==> config.mk <==
export PLATFORM = asap7
export DESIGN_NAME = div_arbiter
export DESIGN_NICKNAME = d
export VERILOG_FILES = /design/src/rtl/div_arbiter.sv
export SDC_FILE = /design/constraint.sdc
export NUM_CORES = 1
export LEC_CHECK = 0
export BUFFER_PORTS_ARGS = -buffer_cell BUFx2_ASAP7_75t_R
export CAP_MARGIN = 20
export CORE_UTILIZATION = 29
export CORNER = TC
export DETAILED_ROUTE_END_ITERATION = 16
export PLACE_DENSITY = 0.5
export SYNTH_ARGS = -nofsm -noshare
export SYNTH_HDL_FRONTEND = slang
export SYNTH_SLANG_ARGS = --single-unit
==> constraint.sdc <==
# times in ps, capacitances in fF
create_clock -name clk_div -period 680 [get_ports clk_div]
set_clock_uncertainty 5 [all_clocks]
set_input_delay 34 -clock clk_div [delete_from_list [all_inputs] [get_ports clk_div]]
set_output_delay 34 -clock clk_div [all_outputs]
set_load 1 [all_outputs]
==> src/rtl/div_arbiter.sv <==
// Three-requester round-robin front end for a shared iterative divider.
// Handles zero-divisor short-circuit, RUN timeout and registered result/ack fan-out.
module div_arbiter #(
    parameter int DATA_WIDTH = 32,
    parameter int TIMEOUT    = 64
) (
    input  logic                      clk_div,
    input  logic                      reset,
    input  logic [2:0]                req,
    input  logic [3*DATA_WIDTH-1:0]   req_dividend,
    input  logic [3*DATA_WIDTH-1:0]   req_divisor,
    output logic [2:0]                ack,
    output logic [2:0]                err,
    output logic [DATA_WIDTH-1:0]     res_quotient,
    output logic [DATA_WIDTH-1:0]     res_remainder,
    output logic                      busy,
    output logic                      div_reset,
    output logic                      div_start,
    output logic [DATA_WIDTH-1:0]     div_dividend,
    output logic [DATA_WIDTH-1:0]     div_divisor,
    input  logic [DATA_WIDTH-1:0]     div_quotient,
    input  logic [DATA_WIDTH-1:0]     div_remainder,
    input  logic                      div_done
);

    localparam int CW = $clog2(TIMEOUT + 1);

    typedef enum logic [1:0] {IDLE, LOAD, RUN, DONE} state_t;

    state_t                state_q, state_d;
    logic [1:0]            grant_q, grant_d;
    logic [1:0]            rr_ptr_q, rr_ptr_d;
    logic [CW-1:0]         cnt_q, cnt_d;
    logic [2:0]            ack_q, ack_d;
    logic [2:0]            err_q, err_d;
    logic [DATA_WIDTH-1:0] quo_q, quo_d;
    logic [DATA_WIDTH-1:0] rem_q, rem_d;
    logic [DATA_WIDTH-1:0] opa_q, opa_d;
    logic [DATA_WIDTH-1:0] opb_q, opb_d;
    logic                  busy_q, busy_d;
    logic                  div_reset_q, div_reset_d;
    logic                  div_start_q, div_start_d;

    logic                  found;
    logic [1:0]            sel;
    int unsigned           idx;
    logic [DATA_WIDTH-1:0] sel_dividend;
    logic [DATA_WIDTH-1:0] sel_divisor;

    // Round-robin search starting at rr_ptr_q; the latched operand registers double as div_* outputs.
    always_comb begin
        found        = 1'b0;
        sel          = rr_ptr_q;
        idx          = 0;
        sel_dividend = '0;
        sel_divisor  = '0;
        for (int unsigned k = 0; k < 3; k++) begin
            idx = (32'(rr_ptr_q) + k) % 3;
            if (!found && req[idx]) begin
                found        = 1'b1;
                sel          = 2'(idx);
                sel_dividend = req_dividend[idx*DATA_WIDTH +: DATA_WIDTH];
                sel_divisor  = req_divisor[idx*DATA_WIDTH +: DATA_WIDTH];
            end
        end
    end

    always_comb begin
        state_d  = state_q;
        grant_d  = grant_q;
        rr_ptr_d = rr_ptr_q;
        cnt_d    = cnt_q;
        ack_d    = '0;
        err_d    = '0;
        quo_d    = quo_q;
        rem_d    = rem_q;
        opa_d    = opa_q;
        opb_d    = opb_q;

        case (state_q)
            IDLE: begin
                if (found) begin
                    grant_d  = sel;
                    rr_ptr_d = (sel == 2'd2) ? 2'd0 : sel + 2'd1;
                    opa_d    = sel_dividend;
                    opb_d    = sel_divisor;
                    if (sel_divisor == '0) begin
                        state_d = DONE;
                        quo_d   = '1;
                        rem_d   = sel_dividend;
                        ack_d   = 3'b001 << sel;
                        err_d   = 3'b001 << sel;
                    end else begin
                        state_d = LOAD;
                    end
                end
            end
            LOAD: begin
                state_d = RUN;
                cnt_d   = '0;
            end
            RUN: begin
                cnt_d = cnt_q + CW'(1);
                if (div_done) begin
                    state_d = DONE;
                    quo_d   = div_quotient;
                    rem_d   = div_remainder;
                    ack_d   = 3'b001 << grant_q;
                end else if (cnt_q == CW'(TIMEOUT - 1)) begin
                    state_d = DONE;
                    quo_d   = '1;
                    rem_d   = '0;
                    ack_d   = 3'b001 << grant_q;
                    err_d   = 3'b001 << grant_q;
                end
            end
            DONE: begin
                state_d = IDLE;
            end
            default: state_d = IDLE;
        endcase

        busy_d      = (state_d != IDLE);
        div_start_d = (state_d == LOAD) || (state_d == RUN);
        div_reset_d = (state_d != RUN);
    end

    always_ff @(posedge clk_div) begin
        if (reset) begin
            state_q     <= IDLE;
            grant_q     <= '0;
            rr_ptr_q    <= '0;
            cnt_q       <= '0;
            ack_q       <= '0;
            err_q       <= '0;
            quo_q       <= '0;
            rem_q       <= '0;
            opa_q       <= '0;
            opb_q       <= '0;
            busy_q      <= 1'b0;
            div_reset_q <= 1'b1;
            div_start_q <= 1'b0;
        end else begin
            state_q     <= state_d;
            grant_q     <= grant_d;
            rr_ptr_q    <= rr_ptr_d;
            cnt_q       <= cnt_d;
            ack_q       <= ack_d;
            err_q       <= err_d;
            quo_q       <= quo_d;
            rem_q       <= rem_d;
            opa_q       <= opa_d;
            opb_q       <= opb_d;
            busy_q      <= busy_d;
            div_reset_q <= div_reset_d;
            div_start_q <= div_start_d;
        end
    end

    assign ack           = ack_q;
    assign err           = err_q;
    assign res_quotient  = quo_q;
    assign res_remainder = rem_q;
    assign busy          = busy_q;
    assign div_reset     = div_reset_q;
    assign div_start     = div_start_q;
    assign div_dividend  = opa_q;
    assign div_divisor   = opb_q;

endmodule

# Word level (Yosys, flattened, before mapping)
# Index checks and enable logic that the tools add are counted.
word_totals:
  output_inout_bits: 137
  wordCells: 96
  in_bits: 262
  regBits: 150
op_classes:
  n_lt_le_gt_ge: 3
  reduce_logical: 12
  muxes: 42
  n_eq_ne: 11
  shift: 8
  div_mod_pow: 3
  add_sub_neg: 4
ops:
  columns: ["cell", "count"]
  rows:
  - ["$shiftx 96x33->32", 6]
  - ["$mux 32", 14]
  - ["$pmux 32 s2", 2]
  - ["$lt 32x3->1 const B", 3]
  - ["$mod 32x2->32 const B", 2]
  - ["$logic_not 32->1", 1]
  - ["$mod 2x2->32 const B", 1]
  - ["$mux 2", 8]
  - ["$mux 3", 5]
  - ["$pmux 7 s2", 1]
  - ["$pmux 3 s2", 2]
  - ["$eq 2x2->1 const B", 4]
  - ["$pmux 2 s4", 1]
  - ["$add 7x1->7 const B", 1]
  - ["$eq 7x6->1 const B", 1]
  - ["$bmux 1 s2", 3]
  - ["$mux 1", 6]
  - ["$ne 2x2->1 const B", 3]
  - ["$reduce_bool 2->1", 3]
  - ["$shl 1x2->3 const A", 2]
  - ["$eq 2x1->1 const B", 2]
  - ["$reduce_and 4->1", 1]
  - ["$add 2x1->3 const B", 1]
  - ["$add 2x2->3 const B", 1]
  - ["other kinds (7)", 9]

# Depth between registers and ports, before layout
depth:
  word_depth: 16
  mapped_depth: 13

# Least setup slack after synthesis
# Ideal clock, no wire load.
synth_path:
  path_kind: "register to register"
  from: "reg rr_ptr_q[1]"
  to: "reg quo_q[10] (netlist: res_quotient[10])"
  path_stages_with_launch: 14
  required_ps: 657.0
  slack_ps: 205.6
  synth_period_minus_slack_ps: 474.4
  arrival_ps: 451.4
  cell_sequence: "DFFHQNx1 > BUFx4f > AND2x2 > OA211x2 > OR3x1 > BUFx3 > BUFx3 > BUFx2 > AOI22x1 > AND5x1 > AND4x1 > AND3x1 > BUFx2 > OA21x2"
synth_via:
  elab_chain_len: 13
  elab_cells_between_ends: 28
synth_lines:
  columns: ["item", "line", "text"]
  rows:
  - ["start, declared", "32", "logic [1:0] rr_ptr_q, rr_ptr_d;"]
  - ["start signal, assigned", "146", "rr_ptr_q <= rr_ptr_d;"]
  - ["branches (longest 12 deep; another with $mod 32x2->32)", null, null]
  - ["$reduce_and 4->1 (no line) (*)", null, null]
  - ["end signal, assigned", "150", "quo_q <= quo_d;"]
  - ["end, declared", "36", "logic [DATA_WIDTH-1:0] quo_q, quo_d;"]
# Every way passes the cells marked *. The select of a mux whose other input is x is not followed.
# A chain may end at the register's enable or synchronous reset.

# Worst setup path in the final report
layout_path:
  from: "reg rr_ptr_q[1]"
  to: "reg rem_q[4] (netlist: res_remainder[4])"
layout_via:
  elab_chain_len: 13
  elab_cells_between_ends: 37
layout_lines:
  columns: ["item", "line", "text"]
  rows:
  - ["branches (longest 13 deep; another with $mod 32x2->32)", null, null]
  - ["end signal, assigned", "151", "rem_q <= rem_d;"]
  - ["end, declared", "37", "logic [DATA_WIDTH-1:0] rem_q, rem_d;"]
# Parallel ways; which one is timed is not known. The select of a mux whose other input is x is not followed.

==> results.md <==
Setup path:
- STA classifies the critical path endpoint as a flop.
- Data on the critical path is required at its endpoint by 746 ps.
- The first element of the critical path is rr_ptr_q[1].
- In this run the worst path has a maximum fanout of 56.
- The kind of critical path is flop to flop.
- The startpoint identified for the worst register-to-register timing path is rr_ptr_q[1].
- STA classifies the critical path startpoint as a flop.
- For the worst setup path, the data arrival time is 671 ps.

Synthesis:
- The cell with the most instances after synthesis is INVx1_ASAP7_75t_R.
- Counting instances in the post-synthesis netlist gives the leading cell types as 191 x INVx1_ASAP7_75t_R, 150 x DFFHQNx1_ASAP7_75t_R, 147 x BUFx2_ASAP7_75t_R.
- The most area-hungry cell type in the Yosys netlist is DFFHQNx1_ASAP7_75t_R.
- The fraction of registers with async set or reset after synthesis is 0.
- By area the synthesized netlist is led by DFFHQNx1_ASAP7_75t_R 24%, OA211x2_ASAP7_75t_R 8.4%, OA21x2_ASAP7_75t_R 6.3%, BUFx2_ASAP7_75t_R 5.8%, AO21x1_ASAP7_75t_R 5.2%.
- Dividing the synthesized area by the synthesized cell count gives 0.119 um^2.
- The net count after synthesis is 1811.
- Of the total synthesized cell area, the portion taken by AND, OR, NAND and NOR gates is 0.181.
- In the synthesized netlist the dominant register cell turns out to be DFFHQNx1_ASAP7_75t_R.
- By area, the combinational part of the netlist is dominated by compound AO/OA/AOI/OAI gates.
- Of the post-synthesis cell area, the dominant cell type holds 0.237.
- The sequential fraction of the synthesis area is 0.237.
- Of the total synthesized cell area, the portion taken by XOR and XNOR cells is 0.00182.
- Of the total synthesized cell area, the portion taken by full adders, half adders and majority gates is 0.
- For this run, the number of Yosys warnings is 1.
- The post-synth design cell area is 184 um^2.
- Synthesis inferred 150 register bits.
- The number of instances in the synthesized netlist is 1549.
- The number of unique standard cell types used by synthesis is 36.
- The compound-cell area share of the yosys netlist is 0.466.

Final layout:
- The multi-input combinational cells in the finished layout cover a total of 120 um^2.
- The layout has 3090 filler cells.
- From synthesis to final layout, the design area changed by 19.4%.
- Measured on the finished design, the core utilization comes to 0.348.
- The sequential cell area is 43.8 um^2.
- The post-layout net count is 2123.
- 0 antenna diodes ended up in the layout.
- The fraction of final layout cells with drive strength greater than 1 is 0.489.

Detailed routing:
- In the detailed route, the total length drawn on M3 is 2950 um.
- The amount of wire on M4 after detailed routing is 702 um.
- In this run the remaining antenna-violating nets after routing total 0.
- The DRC violation count after routing is 0.
- The first routing iteration left 657 violations.
- Dividing the detail-routed wire length by the instance count gives 3.07 um.
- The average via count per standard cell is 8.25.
- The routed layout has 17400 vias.
- The number of detailed-route iterations in the first pass is 4.
- For this block, wires on M2 add up to 2530 um.
- The final routed wirelength across all metal layers is 6470 um.

GRT:
- The global routing usage summed across all routing layers is 0.101.
- The global-route wire length before repair is 9230 um.
- The maximum number of pins on one net before global-route repair is 113.
- The via count of the first global-routing pass is 15200.
- For this run the aggregate overflow at the end of global routing stands at 0.

STA:
- The final clock period utilization by the worst path is 0.890.
- The final critical-path required period is 605 ps.
- Setup repair after global routing left no endpoint under its margin.
- The worst-case hold slack is 4.03 ps.
- The max-slew violation count came to 0.
- Setup violations remaining at the end of the flow were counted as 0.
- The worst path meets setup with 75.1 ps of slack.
- The peak clock frequency supported by timing is 1650 MHz.
- The final-report hold violation count was 0.
- The worst pin sits at a relative slew slack of 0.122.
- The pin slew with the least headroom to its limit is 281 ps.
- For the final routed database, the setup TNS stands at 0 ps.

Power and ir drop:
- Summed over all cells, the static leakage comes to 186 nW.
- The power density over cell area is 5820 nW/um^2.
- The largest voltage drop on the vdd net is 2190 uV.

Worst hold path:
- The tightest min-delay check is of the input pin to flop type.
- The startpoint identified for the worst hold timing path is req_dividend[46].

Floorplan:
- Measured along the x axis, the die boundary spans 27.2 um.
- The placeable core region is 632 um^2.
- The initialized floorplan defines 93 standard-cell rows.
- The initial utilization of the core area, before any placement, comes to 0.292.
- Measured along the y axis, the die boundary spans 27.2 um.
- The die covers 740 um^2.
- The boundary pin count is 399.

Place:
- The quantity of I/O buffers inserted on ports is 398.
- The post-placement setup slack is 86.4 ps.
- Once detailed placement completed, the half-perimeter wirelength came to 4810 um.
- The weighted congestion at the end of routability-driven global placement is 0.586.

Clock network:
- The source-to-sink clock delay at the later pin of the worst-skew pair is 83 ps.
- Clock-pin slew was measured on the worst setup and hold paths at 16 ps.
- TritonCTS created 17 clock buffers.
- The clock tree root buffer cell is BUFx8_ASAP7_75t_R.
- The depth of the CTS H-tree is 4.
- The maximum buffer depth of the clock tree is 2.
- TritonCTS built the clock tree.
- The clock net in this run drives a total of 150 sinks.

Run:
- Max-cap violations in this run came to 0.

Status:
- The run finished with clean final reports.
[sequential cells by signal, indices dropped and copies added, names as in the netlist]
signal and cells:
grant_q 2, div_dividend 32, err 3, rr_ptr_q 2, ack 3, div_start 1, state_q 2, res_quotient 32
div_reset 1, res_remainder 32, cnt_q 7, div_divisor 32, busy 1
[placed cells by master (no fill, tap or decap), drive strengths merged]
cell / netlist / final
AO22: 34 / 34
AOI211: 7 / 7
OR2: 5 / 5
AO221: 37 / 37
AND2: 80 / 80
AO211: 37 / 37
AOI21: 67 / 67
OAI21: 23 / 23
INV: 192 / 203
OA211: 133 / 133
NAND2: 79 / 79
OA21: 113 / 113
AND3: 26 / 26
NOR2: 40 / 40
OA222: 7 / 7
XNOR2: 2 / 2
BUF: 164 / 477
OAI22: 9 / 9
DFFHQN: 150 / 150
OR3: 43 / 43
AOI22: 5 / 5
AND5: 8 / 8
AOI221: 20 / 20
AO32: 32 / 32
OR5: 6 / 6
NOR3: 2 / 2
AND4: 53 / 53
AO21: 109 / 109
OR4: 20 / 20
CKINVDC: 0 / 1
AO222: 46 / 46
[cell type report]
cell class	instances	area share
inverters	192	0.0386
clock inverters	12	0.00617
clock buffers	20	0.0268
flip-flops and latches	150	0.199
multi-input cells	1043	0.544
well taps	233	0.0309
repair buffers	457	0.155
[worst max-delay path, cell delays in order, from the launching register on]
cell	delay, ps
DFFHQNx3_ASAP7_75t_R	88
BUFx3_ASAP7_75t_R	50
AND5x1_ASAP7_75t_R	42
OR3x1_ASAP7_75t_R	31
BUFx3_ASAP7_75t_R	55
AO222x2_ASAP7_75t_R	76
OR4x1_ASAP7_75t_R	40
OR4x1_ASAP7_75t_R	41
BUFx3_ASAP7_75t_R	39
OA211x2_ASAP7_75t_R	54
OR3x1_ASAP7_75t_R	31
[per-stage QoR]
stage	area (um^2)	total power, mW	cells
after floorplan	184	0.833	1549
after global placement	210	0.959	2040
after detailed placement	210	0.960	2040
after CTS	220	1.28	2107
after global routing	220	1.32	2107
final	220	1.28	2107
[per-layer routing]
| layer | vias to the layer above | global-route usage | share of wire |
|---|---|---|---|
| M1 | 6425 | - | - |
| M2 | 9475 | 0.238 | 0.39 |
| M3 | 1226 | 0.192 | 0.46 |
| M4 | 257 | 0.0340 | 0.11 |
| M5 | 6 | 0.0267 | 0.044 |
| M6 | 0 | 0 | 0 |
| M7 | - | 0 | 0 |
[timing repair]
item / in CTS / in global routing
hold buffers: 35 / 0
setup buffers: 0 / 0
hold endpoints to repair: 37 / 0
resized for setup: 0 / 0
[report_power, final]
part           total (mW)  leakage [nW]  internal (mW)  switching (mW)
clock               0.323          10.7          0.193           0.130
combinational       0.619           142          0.286           0.333
sequential          0.338          33.7          0.320          0.0176
total                1.28           186          0.800           0.480
[kinds of logic after synthesis]
logic type,Yosys count
flip-flops,150
AND/OR/NAND/NOR,362
AO/OA/AOI/OAI,679
buffers and inverters,356
XOR/XNOR,2
[path summary, 6_finish.rpt]
kind / endpoint / slack (ps) / cells past startpoint
max: res_remainder[4] / 75 / 10
min: div_dividend[14] / 4 / 3
max reg2reg: res_remainder[4] / 75 / 10
min reg2reg: grant_q[0] / 54 / 1
Note: power is estimated with default switching activity, not from simulation.
